**src/rtl/tmr_vote_pkg.sv**
```systemverilog
// tmr_vote_pkg -- shared definitions for the TMR vote controller.
//   state_e        : controller FSM states
//   CH_A/CH_B/CH_C : channel index constants (bit position in per-channel vectors)
//   CNT_W          : width of the consecutive-mismatch counters
//   ERR_W          : width of the optional total-mismatch counters (TMR_ERRCNT_EN)
package tmr_vote_pkg;

  typedef enum logic [1:0] {
    ST_IDLE    = 2'd0,
    ST_COLLECT = 2'd1,
    ST_VOTE    = 2'd2,
    ST_OUT     = 2'd3
  } state_e;

  localparam int unsigned CH_A  = 0;
  localparam int unsigned CH_B  = 1;
  localparam int unsigned CH_C  = 2;
  localparam int unsigned NCH   = 3;

  localparam int unsigned CNT_W = 8;
  localparam int unsigned ERR_W = 8;

endpackage

```
**src/rtl/tmr_bitvote.sv**
```systemverilog
// tmr_bitvote -- combinational W-bit bitwise 2-of-3 majority.
//   a_i, b_i, c_i : input  [W-1:0] redundant words
//   maj_o         : output [W-1:0] (a&b)|(a&c)|(b&c)
module tmr_bitvote #(
  parameter int unsigned W = 8
) (
  input  logic [W-1:0] a_i,
  input  logic [W-1:0] b_i,
  input  logic [W-1:0] c_i,
  output logic [W-1:0] maj_o
);

  assign maj_o = (a_i & b_i) | (a_i & c_i) | (b_i & c_i);

endmodule

```
**src/rtl/tmr_vote_ctrl.sv**
```systemverilog
// tmr_vote_ctrl -- collects one word from each of three redundant channels,
// votes them bitwise 2-of-3, and presents the result with per-channel
// mismatch flags and sticky fault tracking.
//
// Ports:
//   clk, rst          : clock, synchronous active-high reset
//   in_valid[2:0]     : per-channel word valid (bit0=a, bit1=b, bit2=c)
//   in_data_a/b/c     : channel words
//   in_ack[2:0]       : same-cycle pulse when a channel word is captured
//   out_valid         : voted result held until out_ready
//   out_ready         : consumer accepts result
//   out_data          : voted word
//   out_mismatch[2:0] : channel disagreed with out_data or was missing
//   out_timeout       : result formed after timeout with one channel missing
//   drop              : one-cycle pulse when a lone-word set is discarded
//   fault[2:0]        : sticky per-channel fault flags
//   err_cnt_a/b/c     : saturating total-mismatch counters (only with TMR_ERRCNT_EN)
//
// Build option: define TMR_ERRCNT_EN to add the err_cnt_* outputs.
module tmr_vote_ctrl
  import tmr_vote_pkg::*;
#(
  parameter int unsigned W            = 8,
  parameter int unsigned TIMEOUT      = 15,
  parameter int unsigned FAULT_THRESH = 3
) (
  input  logic         clk,
  input  logic         rst,
  input  logic [2:0]   in_valid,
  input  logic [W-1:0] in_data_a,
  input  logic [W-1:0] in_data_b,
  input  logic [W-1:0] in_data_c,
  output logic [2:0]   in_ack,
  output logic         out_valid,
  input  logic         out_ready,
  output logic [W-1:0] out_data,
  output logic [2:0]   out_mismatch,
  output logic         out_timeout,
  output logic         drop,
  output logic [2:0]   fault
`ifdef TMR_ERRCNT_EN
  ,
  output logic [ERR_W-1:0] err_cnt_a,
  output logic [ERR_W-1:0] err_cnt_b,
  output logic [ERR_W-1:0] err_cnt_c
`endif
);

  localparam int unsigned TW = (TIMEOUT < 1) ? 1 : $clog2(TIMEOUT + 1);

  state_e                    state_q, state_d;
  logic [2:0]                cap_q, cap_d;
  logic [2:0][W-1:0]         word_q, word_d;
  logic [TW-1:0]             timer_q, timer_d;
  logic [2:0][CNT_W-1:0]     mcnt_q, mcnt_d;
  logic                      out_valid_q, out_valid_d;
  logic [W-1:0]              out_data_q, out_data_d;
  logic [2:0]                out_mm_q, out_mm_d;
  logic                      out_to_q, out_to_d;
  logic                      drop_q, drop_d;
  logic [2:0]                fault_q, fault_d;
`ifdef TMR_ERRCNT_EN
  logic [2:0][ERR_W-1:0]     err_q, err_d;
`endif

  logic [2:0]                accept;
  logic [2:0][W-1:0]         in_word;
  logic [2:0][W-1:0]         vote_in;
  logic [W-1:0]              voted;
  logic                      two_capt;

  assign in_word = {in_data_c, in_data_b, in_data_a};

  // Missing channels vote as zero.
  always_comb begin
    for (int unsigned i = 0; i < NCH; i++) begin
      vote_in[i] = cap_q[i] ? word_q[i] : '0;
    end
  end

  tmr_bitvote #(.W(W)) u_bitvote (
    .a_i   (vote_in[CH_A]),
    .b_i   (vote_in[CH_B]),
    .c_i   (vote_in[CH_C]),
    .maj_o (voted)
  );

  // Capture is only open while collecting; ack is the same-cycle capture strobe.
  assign accept = ((state_q == ST_IDLE) || (state_q == ST_COLLECT)) ? (in_valid & ~cap_q) : 3'b000;
  assign in_ack = rst ? 3'b000 : accept;

  always_comb begin
    state_d     = state_q;
    cap_d       = cap_q;
    word_d      = word_q;
    timer_d     = timer_q;
    mcnt_d      = mcnt_q;
    out_valid_d = out_valid_q;
    out_data_d  = out_data_q;
    out_mm_d    = out_mm_q;
    out_to_d    = out_to_q;
    drop_d      = 1'b0;
    fault_d     = fault_q;
`ifdef TMR_ERRCNT_EN
    err_d       = err_q;
`endif
    two_capt    = 1'b0;

    case (state_q)
      ST_IDLE: begin
        cap_d = accept;
        for (int unsigned i = 0; i < NCH; i++) begin
          if (accept[i]) word_d[i] = in_word[i];
        end
        if (accept != 3'b000) begin
          timer_d = '0;
          state_d = (accept == 3'b111) ? ST_VOTE : ST_COLLECT;
        end
      end

      ST_COLLECT: begin
        cap_d = cap_q | accept;
        for (int unsigned i = 0; i < NCH; i++) begin
          if (accept[i]) word_d[i] = in_word[i];
        end
        // A word arriving on the expiry cycle still counts toward the set.
        two_capt = (cap_d[0] & cap_d[1]) | (cap_d[0] & cap_d[2]) | (cap_d[1] & cap_d[2]);
        if (cap_d == 3'b111) begin
          state_d = ST_VOTE;
        end else if (timer_q == TW'(TIMEOUT)) begin
          if (two_capt) begin
            state_d = ST_VOTE;
          end else begin
            drop_d  = 1'b1;
            cap_d   = '0;
            state_d = ST_IDLE;
          end
        end else begin
          timer_d = timer_q + 1'b1;
        end
      end

      ST_VOTE: begin
        out_valid_d = 1'b1;
        out_data_d  = voted;
        out_to_d    = (cap_q != 3'b111);
        for (int unsigned i = 0; i < NCH; i++) begin
          out_mm_d[i] = ~cap_q[i] | (vote_in[i] != voted);
          if (out_mm_d[i]) begin
            if (mcnt_q[i] < CNT_W'(FAULT_THRESH)) mcnt_d[i] = mcnt_q[i] + 1'b1;
            if (mcnt_d[i] == CNT_W'(FAULT_THRESH)) fault_d[i] = 1'b1;
`ifdef TMR_ERRCNT_EN
            if (err_q[i] != '1) err_d[i] = err_q[i] + 1'b1;
`endif
          end else begin
            mcnt_d[i] = '0;
          end
        end
        state_d = ST_OUT;
      end

      ST_OUT: begin
        if (out_ready) begin
          out_valid_d = 1'b0;
          cap_d       = '0;
          state_d     = ST_IDLE;
        end
      end

      default: state_d = ST_IDLE;
    endcase
  end

  always_ff @(posedge clk) begin
    if (rst) begin
      state_q     <= ST_IDLE;
      cap_q       <= '0;
      word_q      <= '0;
      timer_q     <= '0;
      mcnt_q      <= '0;
      out_valid_q <= 1'b0;
      out_data_q  <= '0;
      out_mm_q    <= '0;
      out_to_q    <= 1'b0;
      drop_q      <= 1'b0;
      fault_q     <= '0;
`ifdef TMR_ERRCNT_EN
      err_q       <= '0;
`endif
    end else begin
      state_q     <= state_d;
      cap_q       <= cap_d;
      word_q      <= word_d;
      timer_q     <= timer_d;
      mcnt_q      <= mcnt_d;
      out_valid_q <= out_valid_d;
      out_data_q  <= out_data_d;
      out_mm_q    <= out_mm_d;
      out_to_q    <= out_to_d;
      drop_q      <= drop_d;
      fault_q     <= fault_d;
`ifdef TMR_ERRCNT_EN
      err_q       <= err_d;
`endif
    end
  end

  assign out_valid    = out_valid_q;
  assign out_data     = out_data_q;
  assign out_mismatch = out_mm_q;
  assign out_timeout  = out_to_q;
  assign drop         = drop_q;
  assign fault        = fault_q;
`ifdef TMR_ERRCNT_EN
  assign err_cnt_a    = err_q[CH_A];
  assign err_cnt_b    = err_q[CH_B];
  assign err_cnt_c    = err_q[CH_C];
`endif

endmodule

```
**config.mk**
```make
export PLATFORM = ihp-sg13g2
export DESIGN_NAME = tmr_vote_ctrl
export DESIGN_NICKNAME = d
export VERILOG_FILES = /design/src/rtl/tmr_vote_pkg.sv /design/src/rtl/tmr_bitvote.sv /design/src/rtl/tmr_vote_ctrl.sv
export SDC_FILE = /design/constraint.sdc
export NUM_CORES = 1
export LEC_CHECK = 0
export ABC_AREA = 1
export BUFFER_PORTS_ARGS = -buffer_cell sg13g2_buf_4
export CAP_MARGIN = 20
export CORE_ASPECT_RATIO = 1.4
export CORE_MARGIN = 20
export CORE_UTILIZATION = 60
export CTS_CLUSTER_DIAMETER = 40
export DETAILED_ROUTE_END_ITERATION = 12
export PLACE_DENSITY = 0.84
export SLEW_MARGIN = 20
export SYNTH_ARGS = -nofsm -noshare
export SYNTH_HDL_FRONTEND = slang
export SYNTH_SLANG_ARGS = --single-unit
```
**constraint.sdc**
```tcl
create_clock -name clk -period 3.4 [get_ports clk]
set_input_delay 0.51 -clock clk [delete_from_list [all_inputs] [get_ports clk]]
set_output_delay 0.51 -clock clk [all_outputs]
set_load 0.02 [all_outputs]
```
==> results.toml, run 1 <==
[route]
vias_per_cell = 5.51
wl_metal4_um = 668
totalWireLength_mm = 13.1
metal2_length_mm = 7.34
dr.pass1.iters = 4
drcViolationCount = 0
wl_metal3_mm = 5.05
drt_iter0_markers = 148
vias = 3568
antenna_left = 0
wl_per_cell_um = 20.2

[layout]
nNetsFinal = 673
diodes = 0
multi_input_area_um2 = 2910
syn_to_final_growth_pct = 22.2
layout_common_cells = "inv_1 (81), dfrbpq_1 (74), tiehi (74), a21oi_1 (65), buf_4 (50)"
final_common_cell = "inv_1"
drive_gt1_frac = 0.151
final_cells = 647
regArea_um2 = 3630
fillers = 538

[critical_path]
critPathTopFamily = "simple AND/OR/NAND/NOR gates"
worstPathArrival_ns = 1.30
crit_fanout = 7
reg2reg_to = "mcnt_q[15]$_SDFFE_PP0P_"
r2r-start = "cap_q[1]$_SDFFE_PP0P_"
critPathKind = "flip-flop to output pin"
critPathMaxStageDelay_ns = 0.24
crit_required_ns = 2.89
r2r_cells = 10
crit_path_cell_trace = "buf_1 -> nor2b_2 -> nand2_1 -> nor2_1 -> buf_4"
critPathBufInv = 2
reg2reg_slack_ns = 1.73
slowest_stage = "dfrbpq_1"
end_kind = "output pin"
start_kind = "flip-flop"

[timing]
worst_slew_pin_slew_ns = 0.361
fanout_violations = 1
max_slew_margin = 0.856
fin_tns_setup_ns = 0
post-route-period-util = 0.532
finalHoldViolations = 0
rsz0062_at_grt = "no"
max_freq_ghz = 0.553
setup_viol = 0
fin_ws_ns = 1.59
maxSlewViolCount = 0
fin_skew_ns = 0.00437
period_minus_slack_ns = 1.81

[power_and_ir_drop]
power.density_nw_per_um2 = 310
switching_power_uw = 731
p_clk_frac = 0.216
p_comb_frac = 0.235
ir_drop_mv = 4.13
power.share.switching = 0.268
report.power.total_uw = 2730
p_leak_uw = 0.214
seqPwrFrac = 0.548
p_int_uw = 2000

[floorplanning]
tapCellCount = 0
dieHeight_um = 170
core_area_um2 = 11500
initial_core_util = 0.627
die_w_um = 133
io_pins = 50
die_area_um2 = 22500
rows = 33

[run]
drv_cap = 0

[synthesis]
synth_top_cell_by_area = "dfrbpq_1"
syn-mean-instance-area_um2 = 14.4
syn_inst = 499
syn_area_um2 = 7210
synth_seq_cells = 74
synth_top_area_share = 0.503
synth_seq_area_share = 0.503
synthDistinctLibCells = 30
synth_warnings = 1
synth_area_leaders = "dfrbpq_1 (50%), a21oi_1 (8.2%), o21ai_1 (6.0%)"
ys.flop_type = "dfrbpq_1"

[min_path]
hold_start = "mcnt_q[11]$_SDFFE_PP0P_"
min_to = "mcnt_q[11]$_SDFFE_PP0P_"
holdPathStages = 1
hp-class = "flip-flop to flip-flop"

[clocking]
hold_buffers = 0
cts.sinks = 74
postCtsSetupRepairBufs = 0
htreeDepth = 4
path_clk_slew_ns = 0.03
post_cts_resized = 0
cts_buffers = 17
cts_tree = "built"
clockBufferDepth = 2
root_buffer = "buf_4"
clk_latency_ns = 0.33

[placed_design]
dpl.cell_count = 624
hpwlAfterDp_mm = 10.6
io_buffers = 49
pre_cts_ws_ns = 1.72
gp_congestion = 0.514

[global_route]
antenna_found_initial = 0
gr-total-overflow = 0
grt_max_degree = 17
track_usage = 0.0843
grt_pass1_wl_mm = 21.5
grt_pass1_vias = 3538

[outcome]
outcome = "complete, but fails checks"
violations = "fanout limit"
-- worst reg2reg max path: cells and delay by family (launching register included) --
family	cells	stage delay [ns]
and+or+nand+nor	7	0.66
buffers and inverters	2	0.33
AOI/OAI and AO/OA	1	0.32
DFF	1	0.24
-- stage by stage --
stage,hold slack (ns),area (µm²),util
final,0.277,8810,0.766
after detailed placement,0.267,8380,0.729
after global routing,0.286,8810,0.766
after floorplan,0.254,7740,-
after global placement,0.266,8380,0.729
after CTS,0.278,8810,0.766
-- kinds of logic after synthesis --
group | Yosys count | synth area share
simple gates | 208 | 0.253
compound gates | 118 | 0.151
flops | 74 | 0.503
other cells | 1 | 0.00101
buf+inv | 98 | 0.0926
-- synthesized netlist by cell type (2+ instances only) --
master    count
inv_1        75
dfrbpq_1     74
a21oi_1      65
nor2_1       48
o21ai_1      48
nand2_1      41
nand3_1      31
nor3_1       28
nand2_2      20
nor2b_1      20
buf_1        12
nand2b_1      5
a22oi_1       3
inv_2         3
nand4_1       3
nor3_2        3
buf_2         2
buf_4         2
buf_8         2
nand3b_1      2
nor2_2        2
nor4_1        2
-- area by class of cell --
type | instances | area share
Inverter | 79 | 0.0501
Sequential cell | 74 | 0.412
Timing Repair Buffer | 71 | 0.0989
Tie cell | 74 | 0.0610
Multi-Input combinational cell | 326 | 0.330
Clock inverter | 6 | 0.00371
Clock buffer | 17 | 0.0445
-- worst max-delay path by stage --
stage	from	end	slack [ns]	depth (start not counted)
detailed placement	cap_q[1]$_SDFFE_PP0P_	mcnt_q[15]$_SDFFE_PP0P_	1.72	10
floorplan	in_valid[1]	in_ack[1]	1.80	6
finish	cap_q[0]$_SDFFE_PP0P_	in_ack[0]	1.59	5
global placement	in_valid[0]	in_ack[0]	1.76	5
CTS	cap_q[0]$_SDFFE_PP0P_	in_ack[0]	1.57	5
global route	cap_q[0]$_SDFFE_PP0P_	in_ack[0]	1.47	5
-- registers in the layout (all words and copies together) (netlist names) --
signal,count
out_data,8
drop,1
out_mismatch,3
cap_q,3
out_timeout,1
mcnt_q,24
timer_q,4
state_q,2
word_q,24
out_valid,1
fault,3
-- routing by layer --
| metal | global-route usage | vias up | part of all wire |
|---|---|---|---|
| Metal2 | 0.234 | 1546 | 0.56 |
| Metal1 | - | 1904 | - |
| Metal5 | 0 | - | 0 |
| Metal4 | 0.00379 | 0 | 0.051 |
| Metal3 | 0.115 | 118 | 0.39 |
-- power by group through the flow --
| stage | Sequential (µW) | Clock [µW] | Combinational [µW] |
|---|---|---|---|
| floorplan | 1500 | 0 | 456 |
| global placement | 1510 | 0 | 613 |
| detailed placement | 1510 | 0 | 636 |
| CTS | 1500 | 600 | 640 |
| global route | 1510 | 636 | 717 |
| finish | 1500 | 591 | 643 |
Power figures use the tool's default switching activity.
==> inputs of run 2 (changes only) <==
- CORE_UTILIZATION: 60 -> 53
- PLACE_DENSITY: 0.84 -> 0.78
- clock period: 3.4 -> 1.6 ns (I/O delays scaled with it)
==> run 2 against run 1 <==
Compared with the run above:
- the flow still finishes with violations (fanout limit)
- count of clock-buffer cells in the layout stayed put
- clock power increased by 110%
- non-clock buffer count rose by 8
- flip-flop and latch count did not move
- utilization fell by 8.1 points
- combinational power increased by 110%
- total power rose by 110%
- sequential share of layout area is 0.31 points lower
- worst setup slack got worse by 1.5 ns
==> results.toml, run 2 (same netlist as run 1, synthesis figures left out) <==
[floorplanning]
io_pins = 50
dieHeight_um = 178
die_area_um2 = 24700
rows = 35
initial_core_util = 0.556
core_area_um2 = 13000
die_w_um = 139
tapCellCount = 0

[layout]
final_area_um2 = 8870
syn_to_final_growth_pct = 23.1
layout_common_cells = "inv_1 (81), dfrbpq_1 (74), tiehi (74), a21oi_1 (65), buf_4 (50)"
drive_gt1_frac = 0.157
final_common_cell = "inv_1"
final_cells = 655
nNetsFinal = 681
diodes = 0

[clocking]
hold_buffers = 0
root_buffer = "buf_4"
postCtsSetupRepairBufs = 0
post_cts_resized = 0
htreeDepth = 4
clockBufferDepth = 2
cts_tree = "built"
cts_buffers = 17
clk_latency_ns = 0.33
path_clk_slew_ns = 0.03
cts.sinks = 74

[route]
dr.pass1.iters = 4
totalWireLength_mm = 13.6
drcViolationCount = 0
vias = 3607
wl_per_cell_um = 20.7
vias_per_cell = 5.51
antenna_left = 0
drt_iter0_markers = 187

[placed_design]
io_buffers = 49
pre_cts_ws_ns = 0.0501
dpl.cell_count = 632
gp_congestion = 0.503
dpl_cell_area_um2 = 8440
hpwlAfterDp_mm = 10.9

[global_route]
metal4_usage = 0.00115
track_usage = 0.0788
antenna_found_initial = 0
use_metal3 = 0.112
metal2_usage = 0.216
gr-total-overflow = 0
grt.busiest_layer = "Metal2"
grt_pass1_vias = 3472
grt_max_degree = 17
grt_pass1_wl_mm = 21.9

[timing]
fanout_violations = 1
fin_skew_ns = 0.00455
worst_slew_pin_slew_ns = 0.235
setup_viol = 0
finalHoldViolations = 0
rsz0062_at_grt = "no"
max_freq_ghz = 0.680
fin_tns_setup_ns = 0
post-route-period-util = 0.919
fin_ws_ns = 0.129
period_minus_slack_ns = 1.47
maxSlewViolCount = 0
max_slew_margin = 0.906

[power_and_ir_drop]
power.density_nw_per_um2 = 658
p_leak_uw = 0.302
ir_drop_mv = 14.8

[critical_path]
crit_required_ns = 1.81
slowest_stage = "dfrbpq_1"
critPathKind = "flip-flop to flip-flop"
reg2reg_slack_ns = 0.13
critPathMaxStageDelay_ns = 0.28
end_kind = "flip-flop"
crit_fanout = 8
start_kind = "flip-flop"
worstPathArrival_ns = 1.68
crit_path_cell_trace = "buf_2 -> nand2_2 -> nand2_2 -> or2_1 -> nand2_1 -> nor3_1 -> nand3b_1 -> nor2_2 -> buf_2 -> nor3_1"

[outcome]
outcome = "complete, but fails checks"
violations = "fanout limit"

[run]
drv_cap = 0

[min_path]
hp-class = "input pin to flip-flop"
[run 2: cell type report]
type | instances | area [µm²]
tie cells | 74 | 537
multi-input cells | 326 | 2910
clock buffers | 17 | 392
repair buffers | 79 | 938
inverters | 79 | 441
fillers | 646 | 4080
flip-flops and latches | 74 | 3630
clock inverters | 6 | 32.7
[run 2: where the power goes]
part / switching [µW] / internal, µW / total, µW
clock network: 499 / 764 / 1260
registers: 198 / 3000 / 3190
logic: 870 / 508 / 1380
[run 2: routing by layer]
metal   wire length, µm  up-vias
Metal1                -     1925
Metal2             7620     1579
Metal3             5280      103
Metal4              694        0
Metal5                0        -
[run 2: per-stage QoR]
stage / hold WS [ns] / utilization / power (µW)
2_1_floorplan: 0.254 / - / 4160
3_3_place_gp: 0.265 / 0.652 / 4530
3_5_place_dp: 0.268 / 0.652 / 4590
4_1_cts: 0.0624 / 0.684 / 5860
5_1_grt: 0.0484 / 0.685 / 6140
6_report: 0.0724 / 0.685 / 5830
[run 2: worst paths after layout]
check                                             start                       to  cells after the start
worst max register to register    cap_q[1]$_SDFFE_PP0P_  mcnt_q[17]$_SDFFE_PP0P_                     10
worst min register to register  mcnt_q[10]$_SDFFE_PP0P_  mcnt_q[10]$_SDFFE_PP0P_                      1
worst max-delay path              cap_q[1]$_SDFFE_PP0P_  mcnt_q[17]$_SDFFE_PP0P_                     10
worst min-delay path                       in_data_c[3]  word_q[19]$_SDFFE_PP0P_                      3
[run 2: worst max-delay path, delay by kind of cell, from the launching register on]
family,cells,cell delay [ns]
buffers and inverters,2,0.32
and+or+nand+nor,8,0.76
DFF,1,0.28
==> inputs of run 3 (changes only) <==
- CORE_UTILIZATION: 53 -> 60
- PLACE_DENSITY: 0.78 -> 0.84
- clock period: 1.6 -> 1.9 ns (I/O delays scaled with it)
==> run 3 against run 2 <==
Compared with the run above:
- the run still ends with fanout limit unresolved
- cell area decreased by 0.67%
- clock power decreased by 15%
- clock skew increased by 0.0082 ns
- sequential power decreased by 16%
- routed wire length decreased by 1.8%
- sequential share of layout area increased by 0.28 points
- hold slack improved by 0.016 ns
- count of clock-buffer cells in the layout unchanged
- worst setup slack improved by 0.12 ns
- utilization increased by 8.2 points
- combinational power decreased by 17%
- flip-flop and latch count unchanged
- critical endpoint is now mcnt_q[11]$_SDFFE_PP0P_
==> results.toml, run 3 (same netlist as run 1, synthesis figures left out) <==
[layout]
diodes = 0
syn_to_final_growth_pct = 22.3
nNetsFinal = 674
final_cells = 648
drive_gt1_frac = 0.151
layout_common_cells = "inv_1 (81), dfrbpq_1 (74), tiehi (74), a21oi_1 (65), buf_4 (50)"
finish.utilization = 0.767
final_common_cell = "inv_1"

[route]
vias_per_cell = 5.60
totalWireLength_mm = 13.3
dr.pass1.iters = 5
antenna_left = 0
drcViolationCount = 0
drt_iter0_markers = 172
vias = 3632
wl_per_cell_um = 20.6

[critical_path]
worstPathArrival_ns = 1.86
reg2reg_slack_ns = 0.25
startpoint = "cap_q[1]$_SDFFE_PP0P_"
start_kind = "flip-flop"
crit_fanout = 8
end_kind = "flip-flop"
critPathKind = "flip-flop to flip-flop"
crit_required_ns = 2.11
r2r-start = "cap_q[1]$_SDFFE_PP0P_"

[outcome]
violations = "fanout limit"
outcome = "complete, but fails checks"

[power_and_ir_drop]
power.density_nw_per_um2 = 556
p_clk_frac = 0.218
switching_power_uw = 1320
p_comb_frac = 0.234
seqPwrFrac = 0.548
ir_drop_mv = 6.09
p_int_uw = 3580
p_leak_uw = 0.218
report.power.total_uw = 4900
power.share.switching = 0.269

[min_path]
hp-class = "input pin to flip-flop"
hold_start = "rst"

[run]
drv_cap = 0

[timing]
maxSlewViolCount = 0
worst_slew_pin_slew_ns = 0.392
fin_skew_ns = 0.0127
finalHoldViolations = 0
period_minus_slack_ns = 1.65
max_slew_margin = 0.844
max_freq_ghz = 0.607
fin_tns_setup_ns = 0
rsz0062_at_grt = "no"
fanout_violations = 1
setup_viol = 0
post-route-period-util = 0.867

[placed_design]
gp_congestion = 0.512
dpl.cell_count = 625
hpwlAfterDp_mm = 10.6
io_buffers = 49

[floorplanning]
tapCellCount = 0
rows = 33
initial_core_util = 0.627
dieHeight_um = 170
core_area_um2 = 11500
die_w_um = 133
die_area_um2 = 22500
io_pins = 50

[global_route]
gr-total-overflow = 0
grt_pass1_wl_mm = 21.7
grt_max_degree = 17
track_usage = 0.0868
antenna_found_initial = 0
grt_pass1_vias = 3543

[clocking]
cts_tree = "built"
root_buffer = "buf_4"
clockBufferDepth = 2
path_clk_slew_ns = 0.03
htreeDepth = 4
clk_latency_ns = 0.34
postCtsSetupRepairBufs = 0
cts_buffers = 17
cts.sinks = 74
hold_buffers = 0
post_cts_resized = 0
[run 3: changes by cell type in the layout (fill, tap and decap cells not counted)]
| cell | previous run | this run |
|---|---|---|
| buf_1 | 25 | 23 |
| buf_2 | 5 | 0 |
[run 3: final cells by class]
class                   count  area [µm²]
flip-flops and latches     74        3630
multi-input cells         326        2910
fillers                   522        2680
repair buffers             72         878
tie cells                  74         537
inverters                  79         441
clock buffers              17         392
clock inverters             6        32.7
[run 3: routing by layer]
layer   track usage  wire length, µm
Metal4      0.00105              832
Metal3        0.117             5200
Metal5            0               26
Metal2        0.246             7280
[run 3: critical path, stage by stage (launching register included)]
cell	delay [ns]
dfrbpq_1	0.25
buf_1	0.23
nand2_1	0.17
inv_2	0.08
nor3_1	0.05
nor2b_1	0.07
nand2_1	0.07
nor2_1	0.08
nand2_2	0.09
o21ai_1	0.34
nor2b_1	0.09
[run 3: final timing paths]
path | depth (start not counted) | endpoint
max | 10 | mcnt_q[11]$_SDFFE_PP0P_
min | 2 | fault[1]$_SDFFE_PP0P_
max reg2reg | 10 | mcnt_q[11]$_SDFFE_PP0P_
min reg2reg | 1 | mcnt_q[5]$_SDFFE_PP0P_
[run 3: stage by stage]
stage / cell area, µm² / setup slack, ns / hold slack, ns
finish: 8810 / 0.253 / 0.0881
global route: 8810 / 0.0903 / 0.0578
CTS: 8810 / 0.275 / 0.0761
detailed placement: 8390 / 0.272 / 0.265
global placement: 8390 / 0.344 / 0.266
floorplan: 7740 / 0.749 / 0.254
[run 3: power by group through the flow]
stage	logic, µW	registers [µW]	clock network, µW
floorplan	817	2690	0
global placement	1100	2700	0
detailed placement	1130	2710	0
CTS	1140	2690	1090
global route	1280	2710	1160
finish	1140	2690	1070
